===== src/rtl/pipeline_stall_ctrl_pkg.sv =====
// Shared types and constants for the pipeline stall/flush controller.
// Holds the FSM state enum, default register-address width, x0 index and control bundle.
package pipe_ctrl_pkg;

  localparam int REG_AW_DEF = 5;
  localparam int X0_IDX = 0;

  typedef enum logic [1:0] {
    RUN      = 2'd0,
    MEM_WAIT = 2'd1,
    ERROR    = 2'd2
  } state_e;

  typedef struct packed {
    logic pc_write;
    logic ifid_write;
    logic ifid_flush;
    logic idex_bubble;
    logic freeze;
  } ctrl_t;

endpackage


===== src/rtl/pipeline_stall_ctrl_if.sv =====
// Hazard/memory inputs and per-stage control outputs of the stall controller.
// slave: controller side; master: pipeline side. Perf ports exist with PIPE_STALL_PERF_EN.
interface pipeline_stall_ctrl_if
  import pipe_ctrl_pkg::*;
#(
  parameter int REG_AW = REG_AW_DEF
) ();

  logic [REG_AW-1:0] IFID_rs1_i;
  logic [REG_AW-1:0] IFID_rs2_i;
  logic [REG_AW-1:0] IDEX_rd_i;
  logic              IDEX_MemRead_i;
  logic              branch_taken_i;
  logic              dmem_req_i;
  logic              dmem_ack_i;
  logic              PCWrite_o;
  logic              IFID_write_o;
  logic              IFID_flush_o;
  logic              IDEX_bubble_o;
  logic              freeze_o;
  logic              mem_err_o;

`ifdef PIPE_STALL_PERF_EN
  logic [31:0]       perf_luh_o;
  logic [31:0]       perf_mem_o;

  modport master (
    output IFID_rs1_i, IFID_rs2_i, IDEX_rd_i,
    output IDEX_MemRead_i, branch_taken_i,
    output dmem_req_i, dmem_ack_i,
    input  PCWrite_o, IFID_write_o, IFID_flush_o,
    input  IDEX_bubble_o, freeze_o, mem_err_o,
    input  perf_luh_o, perf_mem_o
  );

  modport slave (
    input  IFID_rs1_i, IFID_rs2_i, IDEX_rd_i,
    input  IDEX_MemRead_i, branch_taken_i,
    input  dmem_req_i, dmem_ack_i,
    output PCWrite_o, IFID_write_o, IFID_flush_o,
    output IDEX_bubble_o, freeze_o, mem_err_o,
    output perf_luh_o, perf_mem_o
  );
`else
  modport master (
    output IFID_rs1_i, IFID_rs2_i, IDEX_rd_i,
    output IDEX_MemRead_i, branch_taken_i,
    output dmem_req_i, dmem_ack_i,
    input  PCWrite_o, IFID_write_o, IFID_flush_o,
    input  IDEX_bubble_o, freeze_o, mem_err_o
  );

  modport slave (
    input  IFID_rs1_i, IFID_rs2_i, IDEX_rd_i,
    input  IDEX_MemRead_i, branch_taken_i,
    input  dmem_req_i, dmem_ack_i,
    output PCWrite_o, IFID_write_o, IFID_flush_o,
    output IDEX_bubble_o, freeze_o, mem_err_o
  );
`endif

endinterface


===== src/rtl/pipeline_stall_ctrl_luh_detect.sv =====
// Combinational load-use hazard comparator (x0 never hazards).
// Ports: mem_read, rd (EX dest), rs1/rs2 (ID sources) -> hazard.
module luh_detect
  import pipe_ctrl_pkg::*;
#(
  parameter int REG_AW = REG_AW_DEF
) (
  input  logic              mem_read,
  input  logic [REG_AW-1:0] rd,
  input  logic [REG_AW-1:0] rs1,
  input  logic [REG_AW-1:0] rs2,
  output logic              hazard
);

  localparam logic [REG_AW-1:0] X0 = REG_AW'(X0_IDX);

  logic rd_live;
  logic src_hit;

  assign rd_live = (rd != X0);
  assign src_hit = (rd == rs1) || (rd == rs2);
  assign hazard  = mem_read && rd_live && src_hit;

endmodule


===== src/rtl/pipeline_stall_ctrl.sv =====
// Stall/flush scheduler: merges load-use, taken-branch and memory-wait into stage controls.
// Ports: clk_i, rst_i (sync, active high), bus (pipeline_stall_ctrl_if.slave). Option: PIPE_STALL_PERF_EN.
module pipeline_stall_ctrl
  import pipe_ctrl_pkg::*;
#(
  parameter int REG_AW      = REG_AW_DEF,
  parameter int MEM_TIMEOUT = 255,
  parameter int CNT_W       = 16
) (
  input  logic                 clk_i,
  input  logic                 rst_i,
  pipeline_stall_ctrl_if.slave bus
);

  localparam logic [CNT_W-1:0] TMO = CNT_W'(MEM_TIMEOUT);

  state_e           state_q;
  state_e           state_d;
  logic [CNT_W-1:0] cnt_q;
  logic [CNT_W-1:0] cnt_d;
  logic             pend_q;
  logic             pend_d;
  logic             err_q;
  logic             err_d;
  logic             luh;
  logic             freeze;
  ctrl_t            ctrl;

  luh_detect #(
    .REG_AW (REG_AW)
  ) u_luh (
    .mem_read (bus.IDEX_MemRead_i),
    .rd       (bus.IDEX_rd_i),
    .rs1      (bus.IFID_rs1_i),
    .rs2      (bus.IFID_rs2_i),
    .hazard   (luh)
  );

  always_ff @(posedge clk_i) begin
    if (rst_i) begin
      state_q <= RUN;
      cnt_q   <= '0;
      pend_q  <= 1'b0;
      err_q   <= 1'b0;
    end else begin
      state_q <= state_d;
      cnt_q   <= cnt_d;
      pend_q  <= pend_d;
      err_q   <= err_d;
    end
  end

  always_comb begin
    state_d = state_q;
    cnt_d   = cnt_q;
    pend_d  = pend_q;
    err_d   = err_q;
    freeze  = 1'b0;
    ctrl    = '0;

    unique case (state_q)
      RUN: begin
        // same-cycle ack means no stall at all
        if (bus.dmem_req_i && !bus.dmem_ack_i) begin
          freeze  = 1'b1;
          state_d = MEM_WAIT;
          cnt_d   = '0;
        end
      end
      MEM_WAIT: begin
        if (bus.dmem_ack_i) begin
          state_d = RUN;
        end else begin
          freeze = 1'b1;
          cnt_d  = cnt_q + 1'b1;
          if (cnt_d == TMO) begin
            state_d = ERROR;
            err_d   = 1'b1;
          end
        end
      end
      ERROR: begin
        freeze = 1'b1;
      end
      default: begin
        state_d = RUN;
      end
    endcase

    // branches seen while frozen collapse into one owed flush
    if (freeze) begin
      pend_d = pend_q | bus.branch_taken_i;
    end else if (!luh) begin
      pend_d = 1'b0;
    end

    priority case (1'b1)
      rst_i: begin
        ctrl = '0;
      end
      freeze: begin
        ctrl.freeze = 1'b1;
      end
      luh: begin
        ctrl.idex_bubble = 1'b1;
      end
      (bus.branch_taken_i | pend_q): begin
        ctrl.pc_write   = 1'b1;
        ctrl.ifid_write = 1'b1;
        ctrl.ifid_flush = 1'b1;
      end
      default: begin
        ctrl.pc_write   = 1'b1;
        ctrl.ifid_write = 1'b1;
      end
    endcase
  end

  assign bus.PCWrite_o     = ctrl.pc_write;
  assign bus.IFID_write_o  = ctrl.ifid_write;
  assign bus.IFID_flush_o  = ctrl.ifid_flush;
  assign bus.IDEX_bubble_o = ctrl.idex_bubble;
  assign bus.freeze_o      = ctrl.freeze;
  assign bus.mem_err_o     = err_q & ~rst_i;

`ifdef PIPE_STALL_PERF_EN
  logic [31:0] perf_luh_q;
  logic [31:0] perf_mem_q;

  always_ff @(posedge clk_i) begin
    if (rst_i) begin
      perf_luh_q <= '0;
      perf_mem_q <= '0;
    end else begin
      if (ctrl.idex_bubble && (perf_luh_q != '1)) begin
        perf_luh_q <= perf_luh_q + 32'd1;
      end
      if (ctrl.freeze && (perf_mem_q != '1)) begin
        perf_mem_q <= perf_mem_q + 32'd1;
      end
    end
  end

  assign bus.perf_luh_o = perf_luh_q;
  assign bus.perf_mem_o = perf_mem_q;
`endif

endmodule


===== src/flat_wrapper.sv =====
// flat-port wrapper written by rule: the top's interface ports become plain ports
module pipeline_stall_ctrl_flat import pipe_ctrl_pkg::*;
#(
  parameter int REG_AW      = REG_AW_DEF,
  parameter int MEM_TIMEOUT = 255,
  parameter int CNT_W       = 16
)
  (clk_i, rst_i, bus_IFID_rs1_i, bus_IFID_rs2_i, bus_IDEX_rd_i, bus_IDEX_MemRead_i, bus_branch_taken_i, bus_dmem_req_i, bus_dmem_ack_i, bus_PCWrite_o, bus_IFID_write_o, bus_IFID_flush_o, bus_IDEX_bubble_o, bus_freeze_o, bus_mem_err_o);
  pipeline_stall_ctrl_if #(.REG_AW(REG_AW)) bus_i ();
  input  logic clk_i;
  input  logic rst_i;
  input wire logic [$bits(bus_i.IFID_rs1_i)-1:0] bus_IFID_rs1_i;
  input wire logic [$bits(bus_i.IFID_rs2_i)-1:0] bus_IFID_rs2_i;
  input wire logic [$bits(bus_i.IDEX_rd_i)-1:0] bus_IDEX_rd_i;
  input wire logic [$bits(bus_i.IDEX_MemRead_i)-1:0] bus_IDEX_MemRead_i;
  input wire logic [$bits(bus_i.branch_taken_i)-1:0] bus_branch_taken_i;
  input wire logic [$bits(bus_i.dmem_req_i)-1:0] bus_dmem_req_i;
  input wire logic [$bits(bus_i.dmem_ack_i)-1:0] bus_dmem_ack_i;
  output wire logic [$bits(bus_i.PCWrite_o)-1:0] bus_PCWrite_o;
  output wire logic [$bits(bus_i.IFID_write_o)-1:0] bus_IFID_write_o;
  output wire logic [$bits(bus_i.IFID_flush_o)-1:0] bus_IFID_flush_o;
  output wire logic [$bits(bus_i.IDEX_bubble_o)-1:0] bus_IDEX_bubble_o;
  output wire logic [$bits(bus_i.freeze_o)-1:0] bus_freeze_o;
  output wire logic [$bits(bus_i.mem_err_o)-1:0] bus_mem_err_o;
  assign bus_i.IFID_rs1_i = bus_IFID_rs1_i;
  assign bus_i.IFID_rs2_i = bus_IFID_rs2_i;
  assign bus_i.IDEX_rd_i = bus_IDEX_rd_i;
  assign bus_i.IDEX_MemRead_i = bus_IDEX_MemRead_i;
  assign bus_i.branch_taken_i = bus_branch_taken_i;
  assign bus_i.dmem_req_i = bus_dmem_req_i;
  assign bus_i.dmem_ack_i = bus_dmem_ack_i;
  assign bus_PCWrite_o = bus_i.PCWrite_o;
  assign bus_IFID_write_o = bus_i.IFID_write_o;
  assign bus_IFID_flush_o = bus_i.IFID_flush_o;
  assign bus_IDEX_bubble_o = bus_i.IDEX_bubble_o;
  assign bus_freeze_o = bus_i.freeze_o;
  assign bus_mem_err_o = bus_i.mem_err_o;
  pipeline_stall_ctrl #(.REG_AW(REG_AW), .MEM_TIMEOUT(MEM_TIMEOUT), .CNT_W(CNT_W)) u_core (.clk_i(clk_i), .rst_i(rst_i), .bus(bus_i));
endmodule

===== config.mk =====
export PLATFORM = ihp-sg13g2
export DESIGN_NAME = pipeline_stall_ctrl_flat
export DESIGN_NICKNAME = d
export VERILOG_FILES = /design/src/rtl/pipeline_stall_ctrl_pkg.sv /design/src/rtl/pipeline_stall_ctrl_if.sv /design/src/rtl/pipeline_stall_ctrl_luh_detect.sv /design/src/rtl/pipeline_stall_ctrl.sv /design/src/flat_wrapper.sv
export SDC_FILE = /design/constraint.sdc
export NUM_CORES = 1
export LEC_CHECK = 0
export BUFFER_PORTS_ARGS = -buffer_cell sg13g2_buf_4
export CAP_MARGIN = 5
export CELL_PAD_IN_SITES_DETAIL_PLACEMENT = 1
export CELL_PAD_IN_SITES_GLOBAL_PLACEMENT = 2
export CORE_MARGIN = 20
export CORE_UTILIZATION = 39
export DETAILED_ROUTE_END_ITERATION = 12
export PLACE_DENSITY_LB_ADDON = 0.1
export SETUP_SLACK_MARGIN = 0.5
export SYNTH_ARGS = -nofsm -noshare
export SYNTH_HDL_FRONTEND = slang
export SYNTH_HIERARCHICAL = 1
export SYNTH_SLANG_ARGS = --single-unit

===== constraint.sdc =====
create_clock -name clk_i -period 1.64 [get_ports clk_i]
set_input_delay 0.164 -clock clk_i [delete_from_list [all_inputs] [get_ports clk_i]]
set_output_delay 0.164 -clock clk_i [all_outputs]
set_load 0.05 [all_outputs]

==> results of run 1 <==
## logic make-up after synthesis
family,share of synthesized area
and+or+nand+nor,0.3246
AOI/OAI and AO/OA,0.1224
DFF,0.3843
buffers and inverters,0.06406
xor gates and xnor gates,0.07972
muxes,0.02206
other,0.002847
## where the power goes
part | total [µW] | internal, µW | switching (µW)
Sequential | 665 | 663 | 1.86
Clock | 219 | 112 | 107
Combinational | 131 | 63.0 | 68.1
Total | 1010 | 838 | 177
## worst max-delay path: cells and delay by family, from the launching register on
kind,cells,cell delay [ps]
AO/OA/AOI/OAI,1,60
AND/OR/NAND/NOR,3,310
flip-flops,1,200
buffers and inverters,2,210
## worst paths after layout
path / endpoint / slack [ps] / cells after the start
worst max-delay path: bus_IFID_flush_o / 500 / 6
worst max register to register: u_core/cnt_q[10] / 520 / 7
worst min-delay path: u_core/cnt_q[10] / 140 / 2
worst min register to register: u_core/err_q / 290 / 2
## area by class of cell
type / instances / share of cell area
clock buffers: 5 / 0.02209
inverters: 11 / 0.01822
multi-input cells: 132 / 0.4401
flip-flops and latches: 20 / 0.2998
tie cells: 20 / 0.04417
repair buffers: 45 / 0.1756
## cells in the mapped netlist
cell type,number,share of area
dfrbpq_1,20,0.38
a21oi_1,16,0.057
nand4_1,15,0.064
nand3_1,12,0.043
inv_1,11,0.023
o21ai_1,11,0.039
nor2_1,10,0.028
nand2_1,9,0.026
xor2_1,9,0.051
nor3_1,7,0.025
and2_1,6,0.021
xnor2_1,5,0.028
and3_1,4,0.020
and4_1,4,0.023
buf_1,4,0.011
or4_1,4,0.023
a21o_1,3,0.015
buf_2,3,0.011
nor2b_1,3,0.011
a221oi_1,2,0.011
buf_8,2,0.019
mux2_1,2,0.014
nand2b_1,2,0.0071
nor3_2,2,0.013
or2_1,2,0.0071
mux2_2,1,0.0078
nand3b_1,1,0.0050
nor4_1,1,0.0043
or3_1,1,0.0050
tiehi,1,0.0028
## metrics by stage
stage | hold slack, ps | area [µm²]
global route | 139.9 | 3286
floorplan | 264.5 | 2703
global placement | 285.8 | 3035
detailed placement | 287.5 | 3035
finish | 143.9 | 3286
CTS | 137.5 | 3175
## per-layer routing
layer	routed length [µm]	vias to the layer above	global-route usage
Metal5	0	-	0
Metal4	101	0	0.0003307
Metal3	2620	23	0.09057
Metal2	3048	650	0.1442
Metal1	-	739	-
## flip-flops by register name, summed over array words and instances, names as in the netlist
signal / flops
u_core/cnt_q: 16
u_core/state_q: 2
u_core/err_q: 1
u_core/pend_q: 1
## layout by cell type, fill, tap and decap left out, types with 2 or more instances in the layout
cell / n
buf_4: 27
tiehi: 20
dfrbpq_1: 17
nand4_1: 15
a21oi_1: 15
buf_1: 13
nand3_1: 12
o21ai_1: 11
inv_1: 11
xor2_1: 9
nor2_1: 8
nand2_1: 8
and2_1: 6
buf_8: 5
buf_2: 5
nor3_2: 5
xnor2_1: 5
and3_1: 4
or4_1: 4
nor3_1: 4
and4_2: 3
a21o_1: 3
dfrbpq_2: 3
or2_1: 2
nand2b_1: 2
nor2_2: 2
mux2_1: 2
nor2b_1: 2
a221oi_1: 2
## repair_timing
action	4_1_cts	5_1_grt
endpoints found under the setup margin	19	19
setup buffers	5	6
pin swaps	5	5
resized for setup	8	13
==> impl_metrics.env, run 1 <==
export IMPL_max_stage_delay_ps=200
export IMPL_syn_area_per_cell_um2=14.74
export IMPL_synth_area_um2=2549
export IMPL_wl_um=5770
export IMPL_numCtsBuffers=5
export IMPL_power_leakage_uw=0.1692
export IMPL_power_total_uw=1015
export IMPL_grt_pass1_wl_um=9230
export IMPL_tritoncts="built"
export IMPL_port_buffers=26
export IMPL_first_pass_iters=4
export IMPL_post_route_cells_drive_above_1_share=0.2318
export IMPL_drv_fanout=0
export IMPL_remaining_drc_errors=0
export IMPL_finalHoldViolations=0
export IMPL_fin_skew_ps=1.957
export IMPL_crit_path_end_kind="primary output"
export IMPL_finalCritPeriodShare=0.6974
export IMPL_gp_congestion=0.5828
export IMPL_status="finished clean"
export IMPL_fin_crit_ps=1144
export IMPL_crit_fanout=4
export IMPL_cp_cell_sequence="or2_1, o21ai_1, buf_2, nor3_2, nor2b_2, buf_8"
export IMPL_antenna_found_initial=0
export IMPL_worstMarginPinSlew_ps=247.8
export IMPL_wl_per_cell_um=24.76
export IMPL_startpoint="u_core/state_q[1]"
export IMPL_syn_to_final_growth_pct=28.90
export IMPL_rows=20
export IMPL_num_nets_final=256
export IMPL_synth_seq_cells=20
export IMPL_core_area_um2=6096
export IMPL_nFillCells=433
export IMPL_cp_arrival_ps=980
export IMPL_dr_total_vias=1412
export IMPL_cts_root_buf="buf_4"
export IMPL_layout_setup_ws_ps=496.2
export IMPL_n_tap_cell=0
export IMPL_rsz0062_at_grt="true"
export IMPL_vdd_ir_drop_max_uv=4389
export IMPL_synth_distinct_cells=30
export IMPL_setup_viol=0
export IMPL_grt_max_degree=9
export IMPL_drtIter0Drc=74
export IMPL_report_final_slew_viol_count=0
export IMPL_timing_rr_start="u_core/state_q[1]"
export IMPL_cp_start_kind="flop"
export IMPL_syn_instance_count=173
export IMPL_multi_input_area_um2=1446
export IMPL_ioPinCount=27
export IMPL_ys_seq_area_frac=0.3843
export IMPL_fin_tns_setup_ps=0
export IMPL_final_instance_count_excl_fill=233
export IMPL_hold_class="input pin to flop"
export IMPL_cts_hold_fix_buffers=0
export IMPL_track_usage=0.05712
export IMPL_clk_pin_slew_ps=40
export IMPL_dp_hpwl_um=4658
export IMPL_clock_latency_ps=190
export IMPL_yosys_warnings=5
export IMPL_placed_cells=217
export IMPL_place_ws_ps=390.8
export IMPL_die_h_um=120.9
export IMPL_antenna_left=0
export IMPL_via_per_inst=6.060
export IMPL_crit_type="flop to primary output"
export IMPL_grt_ovfl_total=0
export IMPL_cts_max_level=2
export IMPL_power_density_nw_per_um2=308.9
export IMPL_grt_pass1_vias=1472
export IMPL_clock_path_buffers=2
export IMPL_dieArea_um2=14600
export IMPL_crit_required_ps=1480
export IMPL_worstHoldStart="rst_i"
export IMPL_fin_util=0.5390
export IMPL_initial_utilization=0.4182
export IMPL_die_x_um=120.9
export IMPL_maxCapViolCount=0
export IMPL_cp_slowest_cell="dfrbpq_2"
export IMPL_layout_area_seq_um2=985.2
export IMPL_fmax_mhz=874.3
export IMPL_clock_sinks=20
export IMPL_num_antenna_cells=0
export IMPL_max_slew_margin=0.9012
Note: power is estimated with default switching activity, not from simulation.
==> inputs of run 2 (changes only) <==
Settings changed: CORE_UTILIZATION 39 to 32.
Clock period 1.64 ns to 1 ns, I/O delays scaled along.
==> run 2 against run 1 <==
  * The run now ends with setup timing unresolved
  * Via count up 14%
  * Design area up 19%
  * Wire length up 22%
  * Flip-flop and latch count unchanged
  * Clock skew up 5.8 ps
  * Power up 77%
  * Global-route usage up 0.31 points
  * Critical endpoint unchanged
==> impl_metrics.env, run 2 (synthesis gave the netlist of run 1 again) <==
export IMPL_status="complete, but fails checks"
export IMPL_violations="setup timing"
export IMPL_gp_congestion=0.5727
export IMPL_die_x_um=129.3
export IMPL_clock_latency_ps=190
export IMPL_power_total_uw=1795
export IMPL_grt_pass1_vias=1637
export IMPL_wl_per_cell_um=24.67
export IMPL_fmax_mhz=925.3
export IMPL_crit_end="bus_IFID_flush_o"
export IMPL_power_density_nw_per_um2=458.8
export IMPL_max_slew_margin=0.9281
export IMPL_cp_arrival_ps=980
export IMPL_metal3_length_um=2903
export IMPL_dr_total_vias=1603
export IMPL_multi_input_area_um2=1488
export IMPL_layout_area_seq_um2=988.8
export IMPL_r2r_setup_slack_ps=-50
export IMPL_setup_viol=19
export IMPL_power_leakage_uw=0.2106
export IMPL_clock_path_buffers=2
export IMPL_dp_hpwl_um=5231
export IMPL_n_tap_cell=0
export IMPL_reg2reg_to="u_core/cnt_q[8]"
export IMPL_initial_utilization=0.3452
export IMPL_antenna_left=0
export IMPL_tritoncts="built"
export IMPL_drv_fanout=0
export IMPL_rsz0062_at_grt="true"
export IMPL_track_usage=0.06025
export IMPL_core_area_um2=7385
export IMPL_first_pass_iters=4
export IMPL_timing_rr_start="u_core/cnt_q[2]"
export IMPL_num_antenna_cells=0
export IMPL_final_common_cell="buf_1"
export IMPL_largest_register_ffs=16
export IMPL_grt_ovfl_total=0
export IMPL_drtIter0Drc=88
export IMPL_wl_metal2_um=3958
export IMPL_clk_pin_slew_ps=40
export IMPL_reg2reg_depth=5
export IMPL_maxCapViolCount=0
export IMPL_report_final_slew_viol_count=0
export IMPL_cts_max_level=2
export IMPL_via_per_inst=5.625
export IMPL_finalHoldViolations=0
export IMPL_clock_sinks=20
export IMPL_startpoint="u_core/state_q[1]"
export IMPL_nFillCells=544
export IMPL_whs_ps=105.4
export IMPL_syn_to_final_growth_pct=53.45
export IMPL_die_h_um=129.3
export IMPL_reg_largest_list="u_core/cnt_q (16), u_core/state_q (2)"
export IMPL_worstMarginPinSlew_ps=180.2
export IMPL_num_nets_final=305
export IMPL_numCtsBuffers=5
export IMPL_cts_root_buf="buf_4"
export IMPL_fin_crit_ps=1081
export IMPL_rows=22
export IMPL_hold_class="input pin to flop"
export IMPL_crit_fanout=3
export IMPL_remaining_drc_errors=0
export IMPL_wl_um=7031
export IMPL_cts_hold_fix_buffers=0
export IMPL_antenna_found_initial=0
export IMPL_ioPinCount=27
export IMPL_post_route_cells_drive_above_1_share=0.3193
export IMPL_dieArea_um2=16710
export IMPL_crit_required_ps=900
export IMPL_grt_pass1_wl_um=10840
export IMPL_layout_common_cells="44 x buf_1, 27 x buf_4, 20 x tiehi"
export IMPL_grt_max_degree=9
export IMPL_wl_metal4_um=170
export IMPL_largest_register="u_core/cnt_q"
export IMPL_cp_start_kind="flop"
export IMPL_fin_skew_ps=7.718
export IMPL_crit_path_end_kind="primary output"
export IMPL_port_buffers=26
export IMPL_crit_type="flop to primary output"
export IMPL_place_ws_ps=-106.2
export IMPL_layout_setup_ws_ps=-80.70
export IMPL_finalCritPeriodShare=1.081
export IMPL_fin_util=0.5297
export IMPL_vdd_ir_drop_max_uv=4148
==> run 2: cell types whose count changed in the layout (fill, tap and decap cells not counted), sizes merged <==
cell,delta
buf,+52
==> run 2: metrics by stage <==
stage / cell area, µm² / TNS, ps / std cells
2_1_floorplan: 2749 / -581.7 / 192
3_3_place_gp: 3358 / -50.03 / 254
3_5_place_dp: 3358 / -266.2 / 254
4_1_cts: 3818 / -604.7 / 281
5_1_grt: 3912 / -2128 / 285
6_report: 3912 / -678.6 / 285
==> run 2: timing repair <==
item / CTS / global route
pin swaps: 14 / 10
setup endpoints to repair: 26 / 26
setup buffers: 19 / 4
gates resized for setup: 33 / 14
==> run 2: how the worst min path moves through the flow <==
| stage | startpoint | end | slack, ps | depth (start not counted) |
|---|---|---|---|---|
| 2_1_floorplan | bus_branch_taken_i | u_core/pend_q | 210 | 2 |
| 3_3_place_gp | u_core/err_q | u_core/err_q | 280 | 2 |
| 3_5_place_dp | u_core/err_q | u_core/err_q | 290 | 2 |
| 4_1_cts | bus_branch_taken_i | u_core/pend_q | 90 | 3 |
| 5_1_grt | bus_branch_taken_i | u_core/pend_q | 100 | 3 |
| 6_report | bus_branch_taken_i | u_core/pend_q | 110 | 3 |
==> run 2: area by class of cell <==
cell class / instances / area share
clock buffers: 8 / 0.02412
inverters: 11 / 0.01670
tie cells: 20 / 0.03711
multi-input cells: 132 / 0.3803
repair buffers: 94 / 0.2890
flip-flops and latches: 20 / 0.2528
==> run 2: report_power, final <==
group | internal [µW] | total [µW] | switching, µW
registers | 1090 | 1090 | 2.34
logic | 150 | 281 | 130
clock network | 218 | 426 | 208
==> run 2: layer usage <==
metal,vias to the layer above,GRT usage,share of wire
Metal5,-,0,0
Metal4,0,0,0.024
Metal3,33,0.08936,0.41
Metal2,729,0.1600,0.56
Metal1,841,-,-
==> run 2: critical path, stage by stage, from the launching register on <==
cell and delay [ps]:
dfrbpq_2 190, or2_1 80, o21ai_1 60, buf_2 100, nor3_2 100, nor2b_2 160
buf_8 100
